[config.mk]
export PLATFORM = asap7
export DESIGN_NAME = conv_subblock_scheduler
export DESIGN_NICKNAME = d
export VERILOG_FILES = /design/src/rtl/conv_sched_pkg.sv /design/src/rtl/conv_sched_byte_counter.sv /design/src/rtl/conv_subblock_scheduler.sv
export SDC_FILE = /design/constraint.sdc
export NUM_CORES = 1
export LEC_CHECK = 0
export ABC_AREA = 0
export BUFFER_PORTS_ARGS = -buffer_cell BUFx4_ASAP7_75t_R
export CAP_MARGIN = 20
export CORE_ASPECT_RATIO = 0.8
export CORE_UTILIZATION = 55
export CORNER = BC
export CTS_CLUSTER_DIAMETER = 20
export CTS_CLUSTER_SIZE = 20
export DETAILED_ROUTE_END_ITERATION = 16
export PLACE_DENSITY_LB_ADDON = 0.08
export SLEW_MARGIN = 20
export SYNTH_ARGS = -nofsm -noshare
export SYNTH_HDL_FRONTEND = slang
export SYNTH_SLANG_ARGS = --single-unit
[constraint.sdc]
# times in ps, capacitances in fF
create_clock -name clk -period 305 [get_ports clk]
set_clock_uncertainty 10 [all_clocks]
set_input_delay 61 -clock clk [delete_from_list [all_inputs] [get_ports clk]]
set_output_delay 61 -clock clk [all_outputs]
set_load 2 [all_outputs]
[src/rtl/conv_sched_pkg.sv]
// rtl/conv_sched_pkg.sv - shared types and constants for the convolutional subblock scheduler
package conv_sched_pkg;

    localparam int SMALL_BYTES = 132;
    localparam int LARGE_BYTES = 768;
    localparam int CNT_W       = 10;

    typedef enum logic [2:0] {
        IDLE    = 3'd0,
        READ    = 3'd1,
        CAPTURE = 3'd2,
        SEND0   = 3'd3,
        SEND1   = 3'd4,
        SEND2   = 3'd5,
        FINISH  = 3'd6
    } state_e;

    localparam logic [1:0] STREAM_0 = 2'd0;
    localparam logic [1:0] STREAM_1 = 2'd1;
    localparam logic [1:0] STREAM_2 = 2'd2;

endpackage

[src/rtl/conv_sched_byte_counter.sv]
// rtl/conv_sched_byte_counter.sv - per-block byte counter with loadable limit and last flag
module conv_sched_byte_counter #(
    parameter int W = 10
) (
    input  logic         clk,
    input  logic         reset,
    input  logic         load,
    input  logic [W-1:0] limit_in,
    input  logic         clear,
    input  logic         inc,
    output logic [W-1:0] count,
    output logic         last
);

    logic [W-1:0] limit_q;

    always_ff @(posedge clk) begin
        if (reset) begin
            limit_q <= '0;
            count   <= '0;
        end else begin
            if (load)
                limit_q <= limit_in;
            if (clear)
                count <= '0;
            else if (inc)
                count <= count + W'(1);
        end
    end

    // With limit 0 (after reset) limit-1 is all ones, so last stays low
    assign last = (count == (limit_q - W'(1)));

endmodule

[src/rtl/conv_subblock_scheduler.sv]
// rtl/conv_subblock_scheduler.sv - reads the three encoder FIFOs per block and serialises d0/d1/d2 bytes
module conv_subblock_scheduler
    import conv_sched_pkg::*;
(
    input  logic       clk,
    input  logic       reset,
    input  logic       enc_done,
    input  logic       enc_length,
    input  logic       enc_empty,
    input  logic [7:0] q0,
    input  logic [7:0] q1,
    input  logic [7:0] q2,
    output logic       rdreq_subblock,
    output logic [7:0] out_data,
    output logic [1:0] out_stream,
    output logic       out_valid,
    input  logic       out_ready,
    output logic       out_sob,
    output logic       out_eob,
    output logic       busy,
    output logic       blk_done,
    output logic       err
);

    state_e             state, state_n;
    logic               pend_q, pend_n;
    logic               pend_len_q, pend_len_n;
    logic               err_n;
    logic [7:0]         buf0, buf1, buf2;
    logic               start, start_len, inc;
    logic [CNT_W-1:0]   count;
    logic               last;

    always_ff @(posedge clk) begin
        if (reset) begin
            state      <= IDLE;
            pend_q     <= 1'b0;
            pend_len_q <= 1'b0;
            err        <= 1'b0;
            buf0       <= '0;
            buf1       <= '0;
            buf2       <= '0;
        end else begin
            state      <= state_n;
            pend_q     <= pend_n;
            pend_len_q <= pend_len_n;
            err        <= err_n;
            if (state == CAPTURE) begin
                buf0 <= q0;
                buf1 <= q1;
                buf2 <= q2;
            end
        end
    end

    conv_sched_byte_counter #(.W(CNT_W)) u_cnt (
        .clk      (clk),
        .reset    (reset),
        .load     (start),
        .limit_in (start_len ? CNT_W'(LARGE_BYTES) : CNT_W'(SMALL_BYTES)),
        .clear    (start),
        .inc      (inc),
        .count    (count),
        .last     (last)
    );

    always_comb begin
        state_n        = state;
        pend_n         = pend_q;
        pend_len_n     = pend_len_q;
        err_n          = err;
        start          = 1'b0;
        start_len      = enc_length;
        inc            = 1'b0;
        rdreq_subblock = 1'b0;
        out_valid      = 1'b0;
        out_data       = '0;
        out_stream     = STREAM_0;
        out_sob        = 1'b0;
        out_eob        = 1'b0;
        busy           = 1'b0;
        blk_done       = 1'b0;

        // A queued request wins over a fresh enc_done, which then becomes the new queued one
        if (state == IDLE) begin
            if (pend_q) begin
                start      = 1'b1;
                start_len  = pend_len_q;
                pend_n     = enc_done;
                pend_len_n = enc_length;
            end else if (enc_done) begin
                start = 1'b1;
            end
            if (start)
                state_n = READ;
        end else if (enc_done) begin
            if (pend_q) begin
                err_n = 1'b1;
            end else begin
                pend_n     = 1'b1;
                pend_len_n = enc_length;
            end
        end

        case (state)
            IDLE: ;
            READ: begin
                busy = 1'b1;
                if (enc_empty) begin
                    err_n    = 1'b1;
                    blk_done = 1'b1;
                    state_n  = IDLE;
                end else begin
                    rdreq_subblock = 1'b1;
                    state_n        = CAPTURE;
                end
            end
            CAPTURE: begin
                busy    = 1'b1;
                state_n = SEND0;
            end
            SEND0: begin
                busy       = 1'b1;
                out_valid  = 1'b1;
                out_data   = buf0;
                out_stream = STREAM_0;
                out_sob    = (count == '0);
                if (out_ready)
                    state_n = SEND1;
            end
            SEND1: begin
                busy       = 1'b1;
                out_valid  = 1'b1;
                out_data   = buf1;
                out_stream = STREAM_1;
                if (out_ready)
                    state_n = SEND2;
            end
            SEND2: begin
                busy       = 1'b1;
                out_valid  = 1'b1;
                out_data   = buf2;
                out_stream = STREAM_2;
                out_eob    = last;
                if (out_ready) begin
                    inc     = 1'b1;
                    state_n = last ? FINISH : READ;
                end
            end
            FINISH: begin
                blk_done = 1'b1;
                state_n  = IDLE;
            end
            default: state_n = IDLE;
        endcase
    end

endmodule

==> results of run 1 <==
==> layout make-up <==
class / instances / area [um2]
sequential: 42 / 12.2
clock inverter: 1 / 0.0729
tap: 48 / 1.40
inverter: 15 / 0.671
multi-input combinational: 159 / 16.3
clock buffer: 7 / 1.24
fill: 307 / 16.0
timing repair buffer: 56 / 5.58
==> worst max-delay path, stage by stage (launching register included) <==
cell and delay [ps]:
DFFHQNx1 43, OR4x1 31, OR5x1 32, AO32x2 29, OR3x4 33, INVx2 6
BUFx4f 12
==> per-stage QoR <==
| stage | worst slack (ps) | utilization [%] | std cells |
|---|---|---|---|
| after floorplan | 49.3 | - | 230 |
| after global placement | 30.3 | 66.6 | 314 |
| after detailed placement | 28.5 | 66.6 | 314 |
| after CTS | 3.45 | 70.0 | 327 |
| after global routing | 0.250 | 70.1 | 328 |
| final | 6.67 | 70.1 | 328 |
==> what timing repair did <==
item	4_1_cts	5_1_grt
pin swaps	4	1
setup buffers	5	1
setup endpoints to repair	1	1
resized for setup	2	0
==> report_power, final <==
| group | total [mW] | internal (mW) | switching [mW] |
|---|---|---|---|
| Sequential | 0.242 | 0.229 | 0.0132 |
| Combinational | 0.107 | 0.0605 | 0.0464 |
| Clock | 0.188 | 0.112 | 0.0765 |
==> registers in the layout, indices dropped and copies added, names as in the netlist <==
register	count
buf0	8
pend_len_q	1
u_cnt.count	10
err	1
u_cnt.limit_q	2
buf1	8
state	3
buf2	8
pend_q	1
==> path summary, 6_finish.rpt <==
kind,from,to,slack (ps),cells past startpoint
worst max-delay path,u_cnt.count[5],out_eob,7,6
worst min-delay path,reset,pend_q,21,2
worst max register to register,state[0],buf2[6],65,5
worst min register to register,err,err,40,2
==> per-layer routing <==
| metal | global-route usage, % | vias up |
|---|---|---|
| M1 | - | 909 |
| M3 | 13.8 | 125 |
| M5 | 2.79 | 0 |
| M4 | 3.39 | 29 |
| M7 | 0 | - |
| M6 | 0 | 0 |
| M2 | 19.3 | 1182 |
==> synthesized netlist by cell type, drive strengths merged <==
cell,n
AOI211,1
AOI21,2
INV,15
BUF,14
AO221,1
OA211,30
AND2,12
XNOR2,1
OR4,5
OR2,5
AND3,12
AO21,13
AO32,1
DFFHQN,42
NAND2,35
OAI22,8
NAND3,1
OR5,2
OAI21,2
OR3,6
AND4,2
OA21,5
AND5,2
XOR2,3
NOR2,10
==> placed cells by master, fill, tap and decap left out, types with 2 or more instances in the layout <==
cell type	instances
BUFx4	45
DFFHQNx1	42
NAND2x1	35
OA211x2	30
INVx1	14
AO21x1	13
AND3x1	12
AND2x2	12
NOR2x1	10
BUFx3	10
OAI22x1	8
OR3x1	5
OA21x2	5
BUFx2	5
OR4x1	4
XOR2x2	3
OR2x2	3
AND4x1	2
OR5x1	2
AND5x1	2
OR2x4	2
AOI21x1	2
OAI21x1	2
BUFx24	2
==> kinds of logic (layout without fill, tap and decap cells) <==
group	Yosys count	in the layout
DFF	42	42
and+or+nand+nor	92	92
buffers and inverters	29	79
xor gates and xnor gates	4	4
AOI/OAI and AO/OA	63	63
==> results, run 1 <==
- The flow ran to the end, and the final reports show no timing, DRC or antenna violations.
- Once the floorplan was initialized, standard cells occupied 56.5% of the core.
- The number of remaining DRC errors is 0.
- The synthesis-to-finish area growth is 24.1%.
- The H-tree depth reported by CTS is 2.
- The net count of the finished layout is 309.
- For the worst setup path, the data arrival time is 227 ps.
- Hold timing on the final database bottoms out at a slack of 20.8 ps.
- The worst-margin pin slew is 118 ps.
- The floorplan step set the die width to 10.3 um.
- Setup repair after global routing left no endpoint under its margin.
- The first global-routing pass estimated 936 um of wire.
- The simple-gate share of the synthesized area is 28.0%.
- After detailed routing, the M4 layer carries 53 um of wire.
- The combined global-route utilization of all metal layers is 8.02%.
- The number of clock buffers added by TritonCTS is 5.
- The clock transition at the register clock pins on the worst setup and hold paths after CTS is 32 ps.
- The clock tree from TritonCTS is built.
- The diode insertion count for antenna repair is 0.
- After detailed routing, no signal wire sits above M5.
- The max-slew violation total from the final report is 0.
- Counting every sink on the clock net gives 42.
- The via count is 2245.
- The top cell type by area accounts for 40.5% of the synthesized area.
- The summed instance area of the synthesized netlist is 30.3 um2.
- In this run the remaining antenna-violating nets after routing total 0.
- In the routed layout, each cell is associated on average with a via count of 6.84.
- The area share of fa/ha/maj cells after synthesis is 0%.
- In this run the count of I/O pins placed on the die edge is 47.
- The maximum fanout along the worst path is 2.
- In this run the clock root is driven by a BUFx2.
- The top achievable clock speed is 3.35 GHz.
- Max-cap violations in this run came to 0.
- The XOR/XNOR share of the synthesized area is 2.12%.
- The worst endpoint required time is 234 ps.
- The area of the core is 53.5 um2.
- The total design power is 0.537 mW.
- The maximum number of pins on one net before global-route repair is 49.
- For this block, the initial DRC count from the detailed router was 46.
- The summed area of non-filler cells in the final layout is 37.5 um2.
- The number of global-route vias before repair came to 2076.
- The type of the worst setup path is reg -> out.
- The clock reaches the later pin of the worst-skew pair after 42 ps.
- By area the synthesized netlist is led by DFFHQNx1 40%, OA211x2 12%, NAND2x1 10%.
- The floorplan step set the die height to 8.63 um.
- The hold violation total from the final report was 0.
- The area enclosed by the die boundary is 88.9 um2.
- After floorplanning, the core was divided into 24 placement rows.
- Buffers placed on the I/O ports in this run total 46.
- The class of the tightest hold or removal check is in -> reg.
- The routed length per placed instance is 1.71 um.
- The mean cell area of the mapped netlist is 0.132 um2.
- In this run the deepest clock path goes through 2 buffers.
- The clock period could shrink to 298 ps.
- The HPWL after detailed placement is 398 um.
- The synthesized netlist net count is 260.
- The kind of launch point of the worst setup path is a flip-flop.
- For this run, the register share of the synthesized area comes to 40.5%.
- After detailed routing, the wire length on M2 is 236 um.
- The final total negative setup slack is 0 ps.
- The number of setup violations in the final report is 0.
- Summed over all instances, the cell type with the most area after synthesis is DFFHQNx1.
- The placed standard-cell area is 35.7 um2.
- The number of storage elements in the synthesis netlist is 42.
- Routability-driven placement finished with a final weighted congestion of 0.526.
- Synthesis instantiated 28 different standard cells from the library.
- The complex-gate fraction of the synthesized area is 23.9%.
- After detailed routing, the M3 layer carries 250 um of wire.
- The worst setup path is captured at an output pin.
- After layout, the worst path uses 97.8% of the clock period.
- In the synthesized netlist, the number of instances is 230.
- After clock tree synthesis, the flow added hold-fix buffers numbering 0.
- For this run the aggregate overflow at the end of global routing stands at 0.
- The worst pin sits at a relative slew slack of 63.0%.
- The share of post-route cells with drive strength above 1 is 44.3%.
- The highest ir drop seen on vdd is 4.08 mV.
- The count of warnings emitted by yosys is 1.
- After detailed routing, the total wire length is 561 um.
- By area, the combinational part of the netlist is dominated by simple AND/OR/NAND/NOR gates.
- The leakage power summed over all cells is 24.9 nW.
- Dividing total power by cell area gives a power density of 14300 nW/um2.
- The first detailed-routing pass ran for 4 iterations.
No activity file was read; power rests on OpenSTA's default activity.
==> run 2: changes to the inputs <==
- clock period: 305 -> 291 ps (I/O delays scaled with it)
==> run 2 against run 1 <==
Compared with the run above:
- the flow now finishes with violations (negative setup slack)
- sequential share of layout area increased by 0.41 points
- register-to-register slack got worse by 15 ps
- clock-buffer cell count decreased by 1
- hold slack got worse by 0.60 ps
- highest routed layer unchanged
==> results, run 2 (synthesis results as in run 1) <==
- The flow ran to the end, but the final reports show violations.
- The final reports fail on negative setup slack.
- The global placement routability congestion is 0.536.
- The final core utilization is 69.3%.
- The number of nets still failing antenna checks after routing is 0.
- The type of the worst setup path is reg -> out.
- The hold violation total from the final report was 0.
- The routed length per placed instance is 1.72 um.
- The most common library cell in the layout ignoring fill and taps is BUFx4.
- The critical path goes through OR4x1 > OR5x1 > AO32x2 > OR3x4 > INVx2 > BUFx6f.
- CTS built an H-tree with a depth of 2.
- The half-perimeter wire length after placement is 406 um.
- The maximum number of pins on one net before global-route repair is 49.
- The class of the tightest hold or removal check is in -> reg.
- The number of fill cells in the layout is 316.
- The die covers 88.9 um2.
- Along the worst path, the maximum fanout reaches 4.
- The number of buffer and inverter instances along the worst setup path is 2.
- The normalized max-slew margin is 62.0%.
- The detailed router finished its first iteration with 42 violations.
- The first-pass GRT wire length is 958 um.
- For this design the ratio of total power to cell area is 12800 nW/um2.
- STA classifies the critical path startpoint as a flip-flop.
- The worst-skew pair later-pin latency is 40 ps.
- At the worst endpoint, the arrival time is 227 ps.
- Clock tree synthesis selected as its root buffer the cell BUFx2.
- The starting density of the core is 56.5%.
- The maximum number of buffers from clock root to sink is 2.
- The per-cell via count in the routed design is 6.88.
- The register containing the most flip-flops in the final layout is u_cnt.count.
- The multi-input combinational cells in the finished layout cover a total of 16.3 um2.
- On the critical path, the stage with the largest delay is an instance of DFFHQNx1.
- The die height is 8.63 um.
- The number of buffers added by the clock tree synthesis step is 5.
- The I/O pin count is 47.
- The routed layout has 2270 vias.
- The endpoint class of the critical path is an output pin.
- The row count is 24.
- The maximum single-stage delay on the critical path is 42 ps.
- From synthesis to final layout, the design area changed by 22.6%.
- TritonCTS built the clock tree.
- In this run the static leakage power is 24.6 nW.
- The clock sink count is 42.
- The combined global-route utilization of all metal layers is 8.02%.
- The leftover overflow at the end of global routing is 0.
- In the layout the commonest cells are 45 x BUFx4, 42 x DFFHQNx1, 35 x NAND2x1, 30 x OA211x2, 14 x INVx1.
- The number of global-route vias before repair is 2169.
- The final cycle utilization of the critical path is 102%.
- After clock tree synthesis, the clock-pin slew on the worst setup and hold paths is 29 ps.
- Buffers placed on the I/O ports in this run total 46.
- The share of post-route cells with drive strength above 1 is 45.0%.
- The x dimension of the die is 10.3 um.
- The post-layout minimum cycle time is 296 ps.
- After detailed routing, the number of remaining DRC violations is 0.
- The placed instances occupy a cell area of 35.9 um2.
- Static timing analysis puts the maximum clock frequency at 3.38 GHz.
- The combined flip-flop and latch cell area is 12.2 um2.
- The highest ir drop seen on vdd is 2.70 mV.
- The region available for standard cell placement spans 53.5 um2.
- The M3 wirelength from detailed routing is 252 um.
- The number of violations of the max-capacitance limit is 0.
- STA puts the critical path data required time at 223 ps.
- Once routing completed, OpenROAD measured the worst setup slack at -4.54 ps.
- The register with the most flip-flops in the layout has 10 of them.
- Summed over all layers, the routed wires come to 569 um.
- At the pin with the least slew margin, the transition time is 122 ps.
- For this block, wires on M2 add up to 241 um.
- The summed area of non-filler cells in the final layout is 37.1 um2.
- The first-pass detailed-route iteration total is 3.
- Setup repair after global routing could not meet its margin everywhere.
- The final total negative setup slack is -4.54 ps.
- The number of antenna diodes in the final layout is 0.
- The kind of cell with the highest combined delay on the critical path is simple AND/OR/NAND/NOR gates.
- The max-slew violation total from the final report came to 0.
- The number of hold buffers added after CTS was 0.
- The final layout contains 311 nets.
- Setup violations remaining at the end of the flow were counted as 1.
- The routed design uses 55 um of M4 wire.
run 2: changes by cell type in the layout (fill, tap and decap cells not counted):
cell    previous run  this run
BUFx24             2         0
BUFx3             10        12
BUFx6f             0         1
INVx3              1         2
OR3x1              5         4
OR3x2              0         1
run 2: repair_timing:
action | in CTS | in global routing
pin swaps | 4 | 2
gates resized for setup | 3 | 1
setup buffers | 4 | 2
endpoints found under the setup margin | 1 | 7
run 2: routing by layer:
metal | vias to the layer above | GRT usage (%) | share of wire [%]
M6 | 0 | 0 | 0
M3 | 152 | 14.4 | 44
M1 | 913 | - | -
M7 | - | 0 | 0
M5 | 0 | 2.41 | 3.5
M4 | 26 | 2.77 | 9.7
M2 | 1179 | 19.5 | 42
run 2: path summary, 6_finish.rpt:
check,slack [ps],to,startpoint,cells after the start
worst min register to register,40,err,err,2
worst max-delay path,-5,out_eob,u_cnt.count[3],6
worst min-delay path,20,pend_q,reset,2
worst max register to register,50,buf1[0],state[0],5
run 2: metrics by stage:
step | hold WS [ps] | cells | worst slack (ps) | total power, mW
4_1_cts | 19.6 | 328 | -6.55 | 0.477
6_report | 20.2 | 330 | -4.54 | 0.476
5_1_grt | 18.3 | 330 | -9.78 | 0.488
2_1_floorplan | 35.7 | 230 | 38.1 | 0.348
3_3_place_gp | 37.1 | 316 | 22.3 | 0.374
3_5_place_dp | 37.8 | 316 | 21.8 | 0.374
run 2: cell type report:
| cell class | count | area share (%) |
|---|---|---|
| Timing Repair Buffer | 58 | 15.6 |
| Tap cell | 48 | 3.78 |
| Sequential cell | 42 | 33.0 |
| Inverter | 15 | 1.81 |
| Clock buffer | 6 | 1.30 |
| Multi-Input combinational cell | 159 | 44.1 |
| Clock inverter | 2 | 0.393 |
run 2: report_power, final:
part / leakage (nW) / switching [mW] / total [mW] / internal (mW)
clock network: 0.402 / 0.0745 / 0.110 / 0.0356
logic: 17.3 / 0.0487 / 0.112 / 0.0636
registers: 6.89 / 0.0140 / 0.254 / 0.240
run 2: worst register-to-register path, stage delays in order, from the launching register on:
cell and delay, ps:
DFFHQNx1 52, INVx1 40, OR3x1 30, BUFx3 36, NAND2x1 43, OA211x2 22
==> run 3: changes to the inputs <==
- CTS_CLUSTER_DIAMETER: 20 -> 40
- MAX_ROUTING_LAYER: not set -> M5
- RECOVER_POWER: not set -> 25
==> run 3 against run 2 <==
Compared with the run above:
- the flow still finishes with violations (negative setup slack)
- critical path type unchanged
- flip-flop and latch count unchanged
- non-clock buffer count is 1 lower
- critical endpoint unchanged
- core utilization is 0.16 points lower
==> results, run 3 (synthesis results as in run 1) <==
- The summed area of non-filler cells in the final layout is 37.0 um2.
- The final core utilization is 69.1%.
- In this run the count of I/O pins placed on the die edge is 47.
- The area growth from synthesis to layout is 22.3%.
- The clock tree root buffer cell is BUFx2.
- Global routing used 10.0% of the available tracks across all layers.
- The leakage power summed over all cells is 24.4 nW.
- Once detail routing completed, the nets flagged for antenna violations numbered 0.
- The post-layout minimum cycle time is 300 ps.
- The die height is 8.63 um.
- After global routing the overflow that remains totals 0.
- The detailed router's first-iteration violation count is 41.
- The tightest min-delay check is of the in -> reg type.
- The die is 10.3 um wide.
- The worst path uses 103% of the clock period.
- The kind of launch point of the worst setup path is a flip-flop.
- Summing all flip-flop and latch instances after layout gives 12.2 um2.
- The maximum number of buffers from clock root to sink is 2.
- Of all nets on the critical path, the largest fanout is 3.
- The number of hold buffers added after CTS is 0.
- Walking the worst path, the cells encountered are OR4x1 > OR5x1 > AO32x2 > OR3x4 > INVx2 > BUFx6f.
- The top achievable clock speed is 3.34 GHz.
- The number of violations of the max-capacitance limit is 0.
- In the routed design, unresolved DRC markers number 0.
- The area occupied by multi-input gates is 16.3 um2.
- STA puts the critical path data arrival time at 231 ps.
- By startpoint and endpoint, the worst setup path is classified as reg -> out.
- Including well taps, the total number of placed cells is 316.
- After clock tree synthesis, the clock-pin slew on the worst setup and hold paths is 29 ps.
- The startpoint of the most critical hold path is reset.
- The worst endpoint required time is 223 ps.
- The normalized max-slew margin is 46.0%.
- The register containing the most flip-flops in the final layout is u_cnt.count.
- The final worst slack is -8.58 ps.
- Cells with a size suffix above 1 make up 45.2% of the layout.
- The worst-case IR drop observed on VDD is 3.13 mV.
- The run finished, with violations left.
- The first global-routing pass estimated 934 um of wire.
- The half-perimeter wire length after placement is 401 um.
- In this run the standard cell core region covers 53.5 um2.
- The diode insertion count for antenna repair is 0.
- The clock sink count is 42.
- Input and output buffers added on the ports amount to 46.
- The routed design has 562 um of wire.
- Setup repair after global routing could not meet its margin everywhere.
- The floorplan has 24 rows.
- The number of setup violations in the final report is 1.
- The cell at the slowest stage of the critical path is DFFHQNx1.
- In this design, the stage delay of the slowest critical-path cell is 46 ps.
- The later pin in the worst-skew pair is clocked with a latency of 39 ps.
- The endpoint class of the critical path is an output pin.
- Leaving out fill and tap cells, the most frequent cells in the layout are 45 x BUFx4, 42 x DFFHQNx1, 35 x NAND2x1, 30 x OA211x2.
- The most critical setup path has its startpoint at u_cnt.count[4].
- The via count is 2283.
- The hold violation total from the final report is 0.
- The maximum number of pins on one net before global-route repair is 49.
- The per-cell via count in the routed design is 6.94.
- The layout has 312 filler cells.
- In this run the power density over the cells is 12900 nW/um2.
- The number of buffers added by the clock tree synthesis step is 5.
- The area enclosed by the die boundary is 88.9 um2.
- The total design power is 0.477 mW.
- The finished layout holds 329 standard cells, fillers aside.
- The number of buffer and inverter instances along the worst setup path is 2.
- The most common library cell in the layout ignoring fill and taps is BUFx4.
- The placed standard-cell area is 35.9 um2.
- At the pin with the least slew margin, the transition time is 173 ps.
- The startpoint identified for the worst register-to-register timing path is state[0].
- The clock tree from TritonCTS is built.
- The first-pass detailed-route iteration total is 2.
- The final reports fail on negative setup slack.
- The H-tree was split into 2 levels.
- The global placement routability congestion is 0.573.
- The kind of cell with the highest combined delay on the critical path is simple AND/OR/NAND/NOR gates.
- The starting density of the core is 56.5%.
- The number of global-route vias before repair was 2113.
- The max-slew violation total from the final report is 0.
- The net count of the finished layout is 310.
- The number of flip-flops in the largest register is 10.
- The final total negative setup slack is -8.58 ps.
- The routed length per placed instance is 1.71 um.
## run 3: cell types whose count changed in the layout (fill, tap and decap cells not counted), sizes merged
cell / change
BUF: -1
## run 3: cell type report
cell class / count / area share (%)
clock buffer: 6 / 1.30
timing repair buffer: 57 / 15.4
inverter: 15 / 1.85
tap: 48 / 3.78
sequential: 42 / 33.1
clock inverter: 2 / 0.394
multi-input combinational: 159 / 44.2
## run 3: final timing paths
| path | endpoint | slack, ps | cells after the start |
|---|---|---|---|
| worst max-delay path | out_eob | -9 | 6 |
| worst min-delay path | pend_q | 21 | 2 |
| worst max register to register | buf1[0] | 37 | 5 |
| worst min register to register | err | 40 | 2 |
## run 3: metrics by stage
step	setup slack [ps]	hold WS [ps]
4_1_cts	-12.2	19.8
2_1_floorplan	38.1	35.7
6_report	-8.58	20.6
3_5_place_dp	21.8	36.9
3_3_place_gp	22.3	37.1
5_1_grt	-13.5	20.0
## run 3: what timing repair did
item                                    in CTS  in global routing
setup buffers                                1                  4
endpoints found under the setup margin       1                  7
pin swaps                                    4                  2
resized for setup                            3                  2
## run 3: power breakdown
group | total [mW] | switching [mW] | internal [mW] | leakage (nW)
sequential | 0.254 | 0.0141 | 0.240 | 6.89
combinational | 0.113 | 0.0485 | 0.0644 | 17.1
clock | 0.110 | 0.0742 | 0.0356 | 0.402
## run 3: metal layers
layer  track usage, %  share of wire [%]  vias up  wire length (um)
M1                  -                  -      911                 -
M2               19.5                 44     1220               250
M3               13.9                 45      128               252
M4               2.64                8.0       24                45
M5               1.61                2.3        0                13
M6                  -                  0        0                 0
M7                  -                  0        -                 0
